<file path="src/rtl/lsu_pkg.sv">
// Shared types and helpers for the load/store unit: funct3 encodings, FSM states,
// response error codes and the request classifier.
package lsu_pkg;

  localparam logic [2:0] F3_B  = 3'b000;
  localparam logic [2:0] F3_H  = 3'b001;
  localparam logic [2:0] F3_W  = 3'b010;
  localparam logic [2:0] F3_BU = 3'b100;
  localparam logic [2:0] F3_HU = 3'b101;

  typedef enum logic [2:0] {
    IDLE,
    LOAD,
    RMW,
    WRITE,
    ERR,
    RESP
  } lsu_state_e;

  typedef enum logic [1:0] {
    ERR_NONE     = 2'b00,
    ERR_MISALIGN = 2'b01,
    ERR_RANGE    = 2'b10,
    ERR_ILLEGAL  = 2'b11
  } lsu_err_e;

  // Priority: illegal encoding, then alignment, then address range.
  function automatic lsu_err_e lsu_classify(input logic        we,
                                            input logic [2:0]  funct3,
                                            input logic [31:0] addr,
                                            input logic [31:0] last_word);
    lsu_err_e err;
    err = ERR_NONE;
    if ((funct3 inside {3'b011, 3'b110, 3'b111}) || (we && funct3[2])) begin
      err = ERR_ILLEGAL;
    end else if (((funct3 == F3_H || funct3 == F3_HU) && addr[0]) ||
                 (funct3 == F3_W && addr[1:0] != 2'b00)) begin
      err = ERR_MISALIGN;
    end else if ({addr[31:2], 2'b00} > last_word) begin
      err = ERR_RANGE;
    end
    return err;
  endfunction

endpackage

</file>
<file path="src/rtl/lsu_align.sv">
// Lane steering between a memory word and sub-word data: extracts and extends
// load lanes, and merges store lanes into a previously read word.
module lsu_align
  import lsu_pkg::*;
(
  input  logic [2:0]  funct3_i,
  input  logic [1:0]  offset_i,
  input  logic [31:0] rd_word_i,
  input  logic [15:0] wdata_i,
  output logic [31:0] load_data_o,
  output logic [31:0] merge_word_o
);

  logic [7:0]  byte_lane;
  logic [15:0] half_lane;

  assign byte_lane = rd_word_i[{offset_i, 3'b000} +: 8];
  assign half_lane = offset_i[1] ? rd_word_i[31:16] : rd_word_i[15:0];

  // funct3[2] selects zero extension; funct3[1:0] selects the access size.
  always_comb begin
    // NOTE: every output gets a default first so no path through the case infers a latch.
    load_data_o  = rd_word_i;
    merge_word_o = rd_word_i;
    case (funct3_i[1:0])
      2'b00: begin
        load_data_o = funct3_i[2] ? {24'h0, byte_lane} : {{24{byte_lane[7]}}, byte_lane};
        merge_word_o[{offset_i, 3'b000} +: 8] = wdata_i[7:0];
      end
      2'b01: begin
        load_data_o = funct3_i[2] ? {16'h0, half_lane} : {{16{half_lane[15]}}, half_lane};
        merge_word_o[{offset_i[1], 4'b0000} +: 16] = wdata_i;
      end
      default: ;
    endcase
  end

endmodule

</file>
<file path="src/rtl/load_store_unit.sv">
// Single-outstanding load/store initiator for a word-wide memory without byte
// enables; sub-word stores are done as read-modify-write.
module load_store_unit
  import lsu_pkg::*;
#(
  parameter int unsigned MEM_BYTES = 128
) (
  input  logic        clock,
  input  logic        reset,
  input  logic        req_valid,
  output logic        req_ready,
  input  logic        req_we,
  input  logic [2:0]  req_funct3,
  input  logic [31:0] req_addr,
  input  logic [31:0] req_wdata,
  output logic        resp_valid,
  output logic [31:0] resp_rdata,
  output logic [1:0]  resp_err,
  output logic        mem_we,
  output logic [31:0] mem_address,
  output logic [31:0] mem_data_in,
  input  logic [31:0] mem_data_out
);

  localparam logic [31:0] LAST_WORD = 32'(MEM_BYTES - 4);

  lsu_state_e  state_q;
  logic [2:0]  funct3_q;
  logic [1:0]  offset_q;
  logic [15:0] wdata_q;
  lsu_err_e    err_q;
  logic        resp_valid_q;
  logic [31:0] resp_rdata_q;
  lsu_err_e    resp_err_q;
  logic        mem_we_q;
  logic [31:0] mem_address_q;
  logic [31:0] mem_data_in_q;

  lsu_err_e    req_err_d;
  logic [31:0] load_data;
  logic [31:0] merge_word;

  assign req_err_d = lsu_classify(req_we, req_funct3, req_addr, LAST_WORD);

  lsu_align u_align (
    .funct3_i    (funct3_q),
    .offset_i    (offset_q),
    .rd_word_i   (mem_data_out),
    .wdata_i     (wdata_q),
    .load_data_o (load_data),
    .merge_word_o(merge_word)
  );

  // mem_data_in_q doubles as the merge register: RMW parks the merged word
  // there so WRITE simply presents it.
  always_ff @(posedge clock or negedge reset) begin
    if (!reset) begin
      // NOTE: every register, including the bus and response holds, is reset so
      // mem_we drops asynchronously and no stale data is visible after reset.
      state_q       <= IDLE;
      funct3_q      <= 3'b000;
      offset_q      <= 2'b00;
      wdata_q       <= 16'h0;
      err_q         <= ERR_NONE;
      resp_valid_q  <= 1'b0;
      resp_rdata_q  <= 32'h0;
      resp_err_q    <= ERR_NONE;
      mem_we_q      <= 1'b0;
      mem_address_q <= 32'h0;
      mem_data_in_q <= 32'h0;
    end else begin
      // NOTE: non-blocking assignments so every register samples pre-edge values.
      resp_valid_q <= 1'b0;
      mem_we_q     <= 1'b0;
      case (state_q)
        IDLE: begin
          if (req_valid) begin
            funct3_q <= req_funct3;
            offset_q <= req_addr[1:0];
            wdata_q  <= req_wdata[15:0];
            err_q    <= req_err_d;
            if (req_err_d != ERR_NONE) begin
              state_q <= ERR;
            end else begin
              mem_address_q <= {req_addr[31:2], 2'b00};
              if (!req_we) begin
                state_q <= LOAD;
              end else if (req_funct3 == F3_W) begin
                state_q       <= WRITE;
                mem_we_q      <= 1'b1;
                mem_data_in_q <= req_wdata;
              end else begin
                state_q <= RMW;
              end
            end
          end
        end
        LOAD: begin
          state_q      <= RESP;
          resp_valid_q <= 1'b1;
          resp_rdata_q <= load_data;
          resp_err_q   <= ERR_NONE;
        end
        RMW: begin
          state_q       <= WRITE;
          mem_we_q      <= 1'b1;
          mem_data_in_q <= merge_word;
        end
        WRITE: begin
          state_q      <= RESP;
          resp_valid_q <= 1'b1;
          resp_rdata_q <= 32'h0;
          resp_err_q   <= ERR_NONE;
        end
        ERR: begin
          state_q      <= RESP;
          resp_valid_q <= 1'b1;
          resp_rdata_q <= 32'h0;
          resp_err_q   <= err_q;
        end
        RESP:    state_q <= IDLE;
        default: state_q <= IDLE;
      endcase
    end
  end

  assign req_ready   = (state_q == IDLE);
  assign resp_valid  = resp_valid_q;
  assign resp_rdata  = resp_rdata_q;
  assign resp_err    = resp_err_q;
  assign mem_we      = mem_we_q;
  assign mem_address = mem_address_q;
  assign mem_data_in = mem_data_in_q;

endmodule

</file>
<file path="config.mk">
export PLATFORM = ihp-sg13g2
export DESIGN_NAME = load_store_unit
export DESIGN_NICKNAME = d
export VERILOG_FILES = /design/src/rtl/lsu_pkg.sv /design/src/rtl/lsu_align.sv /design/src/rtl/load_store_unit.sv
export SDC_FILE = /design/constraint.sdc
export NUM_CORES = 1
export LEC_CHECK = 0
export BUFFER_PORTS_ARGS = -buffer_cell sg13g2_buf_2
export CELL_PAD_IN_SITES_DETAIL_PLACEMENT = 0
export CELL_PAD_IN_SITES_GLOBAL_PLACEMENT = 1
export CORE_ASPECT_RATIO = 0.6
export CORE_MARGIN = 22
export CORE_UTILIZATION = 39
export DETAILED_ROUTE_END_ITERATION = 8
export HOLD_SLACK_MARGIN = 0.1
export PLACE_DENSITY_LB_ADDON = 0.2
export SLEW_MARGIN = 10
export SYNTH_ARGS = -nofsm -noshare
export SYNTH_HDL_FRONTEND = slang
export SYNTH_SLANG_ARGS = --single-unit
</file>
<file path="constraint.sdc">
create_clock -name clock -period 2 [get_ports clock]
set_input_delay 0.2 -clock clock [delete_from_list [all_inputs] [get_ports clock]]
set_output_delay 0.2 -clock clock [all_outputs]
set_load 0.01 [all_outputs]
</file>
==> impl_metrics.env, run 1 <==
export IMPL_antenna_found_initial=0
export IMPL_rsz0062_at_grt="no"
export IMPL_wl_mm=33.7
export IMPL_seq_area_um2=6070
export IMPL_design_power_total_w=0.0114
export IMPL_cts_hold_fix_buffers=41
export IMPL_dieArea_um2=48700
export IMPL_synth_ff_type="dfrbpq_1"
export IMPL_synth_most_common_cell="dfrbpq_1"
export IMPL_holdCritPathClass="in2async"
export IMPL_place_inst=848
export IMPL_startpoint_type="flip-flop"
export IMPL_synth_top_area_cell="dfrbpq_1"
export IMPL_multiInputGateArea_um2=5070
export IMPL_synth_cell_type_count=30
export IMPL_antenna_cells=0
export IMPL_wl_metal3_mm=15.5
export IMPL_ys_seq_area_frac=0.506
export IMPL_path_class="reg2reg"
export IMPL_tightestPinTransition_ns=0.425
export IMPL_vias=5849
export IMPL_gp_congestion=0.519
export IMPL_grt_max_degree=17
export IMPL_ctsHtreeMaxLevel=5
export IMPL_final_cells=944
export IMPL_die_height_um=180
export IMPL_netlist_area_um2=12000
export IMPL_cp_cell_sequence="or3_1 -> nor2_1 -> a221oi_1 -> o21ai_1 -> buf_4 -> buf_1 -> mux2_1"
export IMPL_ys_warnings_count=1
export IMPL_cts_clk_slew_worst_paths_ns=0.03
export IMPL_wl_metal2_mm=17.4
export IMPL_rows=35
export IMPL_fmax_mhz=625
export IMPL_fin_nets=1045
export IMPL_status="finished, violations left"
export IMPL_avgSynthCellArea_um2=19.4
export IMPL_dp_final_hpwl_mm=27.4
export IMPL_failed_checks="fanout limit"
export IMPL_synth_top_cell_area_share=0.506
export IMPL_cp_end_kind="flip-flop"
export IMPL_ios=204
export IMPL_drv_fanout=1
export IMPL_cts_path_max_buffers=3
export IMPL_core_area_um2=29900
export IMPL_grt_usage=0.0891
export IMPL_cts_buffers_inserted=49
export IMPL_wl_metal4_um=749
export IMPL_fillers=1624
export IMPL_cts_resized=0
export IMPL_synth_top_cells_by_count="124 x dfrbpq_1, 109 x mux2_1, 57 x o21ai_1, 41 x nand2_1"
export IMPL_numPortBuffers=201
export IMPL_netlist_instances=620
export IMPL_setup_viol=0
export IMPL_cp_arrival_ns=1.84
export IMPL_cp_top_family="simple AND/OR/NAND/NOR gates"
export IMPL_cts_root_buf="buf_8"
export IMPL_crit_path_top_delay_cell="or3_1"
export IMPL_hold_violations=0
export IMPL_slew_violations=0
export IMPL_first_iter_violations=209
export IMPL_relSlewSlack=0.830
export IMPL_start_util=0.402
export IMPL_fin_crit_ns=1.60
export IMPL_vias_per_cell=6.20
export IMPL_synth_area_leaders="dfrbpq_1 51%, mux2_1 16%, o21ai_1 4.3%"
export IMPL_power_leakage_nw=998
export IMPL_grt_pass1_vias=6169
export IMPL_drc=0
export IMPL_tapCellCount=0
export IMPL_drtPass1Iterations=4
export IMPL_vdd_drop_max_mv=6.21
export IMPL_clock_skew_ns=0.00896
export IMPL_path_buf_inv=2
export IMPL_worstPathMaxFanout=8
export IMPL_clock_sinks=124
export IMPL_ant_nets=0
export IMPL_area_growth_pct=33.6
export IMPL_drive_gt1_frac=0.285
export IMPL_cts_tree="built"
export IMPL_cap_violations=0
export IMPL_ys_seq_elements=124
export IMPL_chipWidth_um=271
export IMPL_final_setup_tns_ns=0
export IMPL_grt_pass1_wl_mm=48.4
export IMPL_period_share=0.800
export IMPL_grt_overflow_total=0
export IMPL_final_util=0.536
export IMPL_cpPeakStageDelay_ns=0.27
export IMPL_wire_per_inst_um=35.7
export IMPL_clk_latency_ns=0.36
export IMPL_p_per_area_nw_per_um2=710
export IMPL_cts_setup_buffers=0
export IMPL_critPathRequiredTime_ns=2.24
export IMPL_routed_top_layer="Metal5"
## path summary, 6_finish.rpt
check                                             from                          end  slack, ns  cells past startpoint
max                             state_q[0]$_DFFE_PN0P_  mem_data_in[18]$_DFFE_PN0P_       0.40                      7
max in group asynchronous                        reset  mem_address[16]$_DFFE_PN0P_       1.24                      4
min reg2reg                mem_address[15]$_DFFE_PN0P_  mem_address[15]$_DFFE_PN0P_       0.27                      1
min in group clock                    mem_data_out[19]   resp_rdata[19]$_DFFE_PN0P_       0.12                      3
max reg2reg                     state_q[0]$_DFFE_PN0P_  mem_data_in[18]$_DFFE_PN0P_       0.40                      7
min                                              reset   resp_rdata[11]$_DFFE_PN0P_       0.12                      1
## placed cells by master, fill, tap and decap left out, drive strengths merged, types with 17 or more instances in the layout
cell         synthesis  layout
dlygate4sd3          0      43
inv                 38      42
o21ai               57      57
a22oi               40      40
mux2               109     109
nor2b               40      40
a21oi               39      39
nand2               41      41
a221oi              17      17
dfrbpq             124     124
buf                 53     329
## power breakdown
| part | internal, W | total (W) | switching (W) |
|---|---|---|---|
| Combinational | 0.00152 | 0.00321 | 0.00169 |
| Clock | 0.00237 | 0.00333 | 0.000960 |
| Sequential | 0.00447 | 0.00485 | 0.000384 |
## registers in the layout, indices dropped and copies added, names as in the netlist, 2 cells and up
register	cells
mem_data_in	32
resp_rdata	32
mem_address	30
wdata_q	16
funct3_q	3
state_q	3
err_q	2
offset_q	2
resp_err	2
## per-stage QoR
stage	cell area [um2]	hold WS [ns]	worst slack, ns
2_1_floorplan	12000	0.260	0.706
3_3_place_gp	13800	0.266	0.407
3_5_place_dp	13800	0.266	0.371
4_1_cts	16000	0.101	0.383
5_1_grt	16000	0.104	0.307
6_report	16000	0.117	0.399
## per-layer routing
metal	vias to the layer above	GRT usage
Metal3	115	0.152
Metal5	-	0
Metal1	2973	-
Metal4	6	0.000736
Metal2	2755	0.211
## cell type report
cell class,count,area share
inverters,38,0.0138
tie cells,2,0.000905
multi-input cells,404,0.316
flip-flops and latches,124,0.379
repair buffers,323,0.195
clock buffers,49,0.0938
clock inverters,4,0.00136
## cell families (layout without fill, tap and decap cells)
family          count (synthesis)  count (layout)  share of synthesized area
mux                           116             116                      0.187
buf+inv                        91             414                     0.0712
simple gates                  125             125                     0.0956
other cells                     1               2                   0.000604
compound gates                163             163                      0.140
flops                         124             124                      0.506
No activity file was read; power rests on OpenSTA's default activity.
==> run 2: changes to the inputs <==
==> constraint.sdc (replaced) <==
create_clock -name clock -period 1.5 [get_ports clock]
set_input_delay 0.15 -clock clock [delete_from_list [all_inputs] [get_ports clock]]
set_output_delay 0.15 -clock clock [all_outputs]
set_load 0.01 [all_outputs]
==> impl_metrics.env, run 2 (synthesis gave the netlist of run 1 again) <==
export IMPL_slew_violations=0
export IMPL_fillers=1601
export IMPL_setup_viol=0
export IMPL_seq_area_um2=6080
export IMPL_grt_overflow_total=0
export IMPL_period_share=0.961
export IMPL_power_leakage_nw=966
export IMPL_place_inst=873
export IMPL_start_util=0.402
export IMPL_failed_checks="fanout limit"
export IMPL_cts_root_buf="buf_8"
export IMPL_cts_tree="built"
export IMPL_clkPwrFrac=0.288
export IMPL_cp_end_kind="flip-flop"
export IMPL_cpPeakStageDelay_ns=0.38
export IMPL_multiInputGateArea_um2=5080
export IMPL_wl_mm=34.7
export IMPL_ios=204
export IMPL_numPortBuffers=201
export IMPL_path_buf_inv=4
export IMPL_worstPathMaxFanout=6
export IMPL_hold_violations=0
export IMPL_clock_skew_ns=0.0100
export IMPL_ant_nets=0
export IMPL_gp_congestion=0.520
export IMPL_cts_clk_slew_worst_paths_ns=0.03
export IMPL_drtPass1Iterations=4
export IMPL_drc=0
export IMPL_grt_pass1_vias=6573
export IMPL_cp_arrival_ns=1.69
export IMPL_crit_top_cell="dlygate4sd3_1"
export IMPL_status="finished, violations left"
export IMPL_path_class="in2reg"
export IMPL_critPathRequiredTime_ns=1.75
export IMPL_clk_latency_ns=0.37
export IMPL_final_setup_tns_ns=0
export IMPL_cp_cell_sequence="dlygate4sd3_1 -> buf_2 -> nor2_1 -> a21oi_2 -> nor4_2 -> buf_1 -> nand3_1 -> a21oi_1 -> dlygate4sd3_1"
export IMPL_wire_per_inst_um=34.9
export IMPL_grt_usage=0.0924
export IMPL_grt_max_degree=17
export IMPL_rows=35
export IMPL_final_cell_mix="217 x buf_2, 123 x dfrbpq_1, 109 x mux2_1"
export IMPL_cts_buffers_inserted=49
export IMPL_antenna_cells=0
export IMPL_die_height_um=180
export IMPL_clock_sinks=124
export IMPL_p_seq_frac=0.420
export IMPL_vias_per_cell=6.16
export IMPL_crit_path_top_delay_cell="dlygate4sd3_1"
export IMPL_cap_violations=0
export IMPL_swShare=0.268
export IMPL_dieArea_um2=48700
export IMPL_vdd_drop_max_mv=20.5
export IMPL_drv_fanout=1
export IMPL_grt_pass1_wl_mm=50.5
export IMPL_fin_crit_ns=1.44
export IMPL_vias=6106
export IMPL_fin_nets=1093
export IMPL_first_iter_violations=310
export IMPL_core_area_um2=29900
export IMPL_chipWidth_um=271
export IMPL_area_growth_pct=39.4
export IMPL_relSlewSlack=0.890
export IMPL_final_cells=992
export IMPL_p_per_area_nw_per_um2=922
export IMPL_pwr_share_comb=0.292
export IMPL_ctsHtreeMaxLevel=5
export IMPL_fmax_mhz=694
export IMPL_drive_gt1_frac=0.292
export IMPL_layout_commonest_cell="buf_2"
export IMPL_antenna_found_initial=0
export IMPL_cp_top_family="buffers and inverters"
export IMPL_tapCellCount=0
export IMPL_cts_path_max_buffers=3
export IMPL_dp_final_hpwl_mm=27.9
export IMPL_tightestPinTransition_ns=0.276
export IMPL_holdCritPathClass="in2reg"
export IMPL_startpoint_type="input pin"
export IMPL_p_int_w=0.0113
export IMPL_switchingPower_w=0.00413
## run 2: cell count changes in the layout (fill, tap and decap cells not counted), sizes merged
cell,before,now
buf,329,356
dlygate4sd3,43,64
## run 2: cell type report
class / instances / share of cell area
clock buffer: 49 / 0.0898
clock inverter: 4 / 0.00130
inverter: 38 / 0.0132
multi-input combinational: 404 / 0.303
sequential: 124 / 0.363
tie: 2 / 0.000867
timing repair buffer: 371 / 0.228
## run 2: through the flow
step | setup WS, ns | total power (W) | util | area (um2) | hold slack (ns)
floorplan | 0.233 | 0.00904 | - | 12000 | 0.247
global placement | 0.121 | 0.0108 | 0.473 | 14100 | 0.265
detailed placement | 0.0943 | 0.0109 | 0.473 | 14100 | 0.266
CTS | 0.0652 | 0.0154 | 0.558 | 16700 | 0.104
global route | -0.00167 | 0.0161 | 0.560 | 16700 | 0.108
finish | 0.0585 | 0.0154 | 0.560 | 16700 | 0.121
## run 2: worst reg2reg max path, stage by stage (launching register included)
cell and delay, ns:
dfrbpq_1 0.23, buf_2 0.16, nor2b_1 0.14, and2_1 0.26
a22oi_1 0.16, a22oi_1 0.20, mux2_1 0.14
## run 2: worst paths after layout
path                       slack [ns]  cells past startpoint                          end                   startpoint
max                              0.06                      9       state_q[1]$_DFFE_PN0P_                req_funct3[0]
min                              0.12                      4    resp_rdata[0]$_DFFE_PN0P_              mem_data_out[0]
max reg2reg                      0.10                      6  mem_data_in[14]$_DFFE_PN0P_      offset_q[1]$_DFFE_PN0P_
min reg2reg                      0.27                      1  mem_address[21]$_DFFE_PN0P_  mem_address[21]$_DFFE_PN0P_
max in group asynchronous        0.53                      4   mem_address[4]$_DFFE_PN0P_                        reset
min in group asynchronous        0.44                      2      wdata_q[11]$_DFFE_PN0P_                        reset
## run 2: power by group through the flow
stage	Combinational, W	Clock [W]	Sequential (W)
after CTS	0.00449	0.00447	0.00649
after floorplan	0.00260	0	0.00644
final	0.00451	0.00445	0.00648
after global placement	0.00429	0	0.00649
after detailed placement	0.00437	0	0.00651
after global routing	0.00488	0.00464	0.00658
## run 2: per-layer routing
| metal | part of all wire | wire length (um) | GRT usage |
|---|---|---|---|
| Metal5 | 0 | 0 | 0 |
| Metal4 | 0.015 | 517 | 0.00120 |
| Metal3 | 0.46 | 15900 | 0.155 |
| Metal2 | 0.53 | 18300 | 0.222 |
## run 2: timing repair
action | 4_1_cts | 5_1_grt
gates resized for setup | 0 | 6
hold buffers | 63 | 1
endpoints found under the hold margin | 76 | 1
setup buffers | 0 | 2
setup endpoints to repair | 0 | 31
==> run 3: changes to the inputs <==
--- a/config.mk
+++ b/config.mk
@@ -11,6 +11,8 @@
 export CORE_ASPECT_RATIO = 0.6
 export CORE_MARGIN = 22
 export CORE_UTILIZATION = 39
+export CTS_BUF_LIST = sg13g2_buf_2
+export CTS_CLUSTER_SIZE = 8
 export DETAILED_ROUTE_END_ITERATION = 8
 export HOLD_SLACK_MARGIN = 0.1
 export PLACE_DENSITY_LB_ADDON = 0.2
==> impl_metrics.env, run 3 (synthesis gave the netlist of run 1 again) <==
export IMPL_status="finished, violations left"
export IMPL_failed_checks="fanout limit"
export IMPL_grt_pass1_vias=6602
export IMPL_antenna_cells=0
export IMPL_hold_violations=0
export IMPL_relSlewSlack=0.892
export IMPL_numPortBuffers=201
export IMPL_setup_ws_ns=0.0702
export IMPL_clk_latency_ns=0.43
export IMPL_layout_commonest_cell="buf_2"
export IMPL_path_buf_inv=0
export IMPL_wl_mm=34.7
export IMPL_antenna_found_initial=0
export IMPL_first_iter_violations=275
export IMPL_stdcell_area_um2=15900
export IMPL_drv_fanout=1
export IMPL_grt_max_degree=17
export IMPL_place_ws_ns=0.0943
export IMPL_ios=204
export IMPL_fin_crit_ns=1.43
export IMPL_cp_arrival_ns=1.74
export IMPL_cpPeakStageDelay_ns=0.32
export IMPL_dieArea_um2=48700
export IMPL_cp_top_family="simple AND/OR/NAND/NOR gates"
export IMPL_cts_root_buf="buf_2"
export IMPL_ant_nets=0
export IMPL_final_setup_tns_ns=0
export IMPL_wire_per_inst_um=34.6
export IMPL_core_area_um2=29900
export IMPL_slew_violations=0
export IMPL_fillers=1690
export IMPL_clock_skew_ns=0.0207
export IMPL_crit_top_cell="a22oi_1"
export IMPL_design_power_total_w=0.0125
export IMPL_worstPathMaxFanout=7
export IMPL_cts_tree="built"
export IMPL_fmax_mhz=699
export IMPL_path_class="reg2reg"
export IMPL_drc=0
export IMPL_grt_pass1_wl_mm=50.6
export IMPL_rsz0062_at_grt="no"
export IMPL_wl_metal2_mm=18.1
export IMPL_die_height_um=180
export IMPL_fin_nets=1105
export IMPL_crit_path_top_delay_cell="dfrbpq_1"
export IMPL_tightestPinTransition_ns=0.270
export IMPL_wl_metal3_mm=15.8
export IMPL_cp_end_kind="flip-flop"
export IMPL_ctsHtreeMaxLevel=5
export IMPL_final_cell_mix="266 x buf_2, 123 x dfrbpq_1, 109 x mux2_1"
export IMPL_start_util=0.402
export IMPL_wl_metal4_um=807
export IMPL_p_per_area_nw_per_um2=787
export IMPL_cts_path_max_buffers=3
export IMPL_chipWidth_um=271
export IMPL_drive_gt1_frac=0.288
export IMPL_tapCellCount=0
export IMPL_startpoint_type="flip-flop"
export IMPL_cts_clk_slew_worst_paths_ns=0.06
export IMPL_vdd_drop_max_mv=6.38
export IMPL_vias_per_cell=6.09
export IMPL_power_leakage_nw=982
export IMPL_rows=35
export IMPL_dp_final_hpwl_mm=27.9
export IMPL_period_share=0.953
export IMPL_vias=6115
export IMPL_critPathRequiredTime_ns=1.81
export IMPL_cts_buffers_inserted=49
export IMPL_gp_congestion=0.520
export IMPL_drtPass1Iterations=5
export IMPL_setup_viol=0
export IMPL_grt_usage=0.0927
export IMPL_holdCritPathClass="in2reg"
export IMPL_area_growth_pct=32.1
export IMPL_grt_overflow_total=0
export IMPL_cp_cell_sequence="nor2b_1 -> and2_1 -> a22oi_1 -> a22oi_1 -> mux2_1"
export IMPL_cap_violations=0
export IMPL_clock_sinks=124
export IMPL_post_dp_cell_area_um2=14100
==> run 3: power breakdown <==
part	internal [W]	total [W]	switching (W)
clock	0.000649	0.00153	0.000884
sequential	0.00593	0.00644	0.000512
combinational	0.00220	0.00451	0.00231
==> run 3: area by class of cell <==
type | instances | area (um2) | area share
Clock inverter | 4 | 21.8 | 0.00137
Inverter | 38 | 221 | 0.0140
Sequential cell | 124 | 6080 | 0.383
Timing Repair Buffer | 383 | 4010 | 0.253
Tie cell | 2 | 14.5 | 0.000915
Clock buffer | 49 | 445 | 0.0280
Multi-Input combinational cell | 404 | 5070 | 0.320
==> run 3: path summary, 6_finish.rpt <==
kind / from / end / slack [ns] / depth (start not counted)
hold reg to reg: mem_address[10]$_DFFE_PN0P_ / mem_address[10]$_DFFE_PN0P_ / 0.28 / 1
max in group asynchronous: reset / mem_address[6]$_DFFE_PN0P_ / 0.60 / 4
min in group asynchronous: reset / wdata_q[14]$_DFFE_PN0P_ / 0.38 / 2
hold / removal: mem_data_out[15] / resp_rdata[15]$_DFFE_PN0P_ / 0.13 / 5
setup reg to reg: offset_q[0]$_DFFE_PN0P_ / mem_data_in[14]$_DFFE_PN0P_ / 0.07 / 5
setup / recovery: offset_q[0]$_DFFE_PN0P_ / mem_data_in[14]$_DFFE_PN0P_ / 0.07 / 5
==> run 3: worst register-to-register path: stages, from the launching register on <==
cell and delay, ns:
dfrbpq_1 0.32, nor2b_1 0.22, and2_1 0.26, a22oi_1 0.15, a22oi_1 0.21, mux2_1 0.15
==> run 3: timing repair <==
action	4_1_cts	5_1_grt
hold endpoints to repair	88	3
endpoints found under the setup margin	0	30
gates resized for setup	0	4
setup buffers	0	2
hold buffers	73	3
==> run 3: metrics by stage <==
stage	hold WS, ns	util	cells
finish	0.129	0.530	1004
global route	0.102	0.530	1004
CTS	0.103	0.528	999
detailed placement	0.266	0.473	873
global placement	0.265	0.473	873
floorplan	0.247	-	621
==> run 3: metal layers <==
metal / track usage / vias up / part of all wire
Metal5: 0 / - / 0.00035
Metal4: 0.00129 / 4 / 0.023
Metal3: 0.155 / 141 / 0.46
Metal2: 0.222 / 2892 / 0.52
Metal1: - / 3078 / -
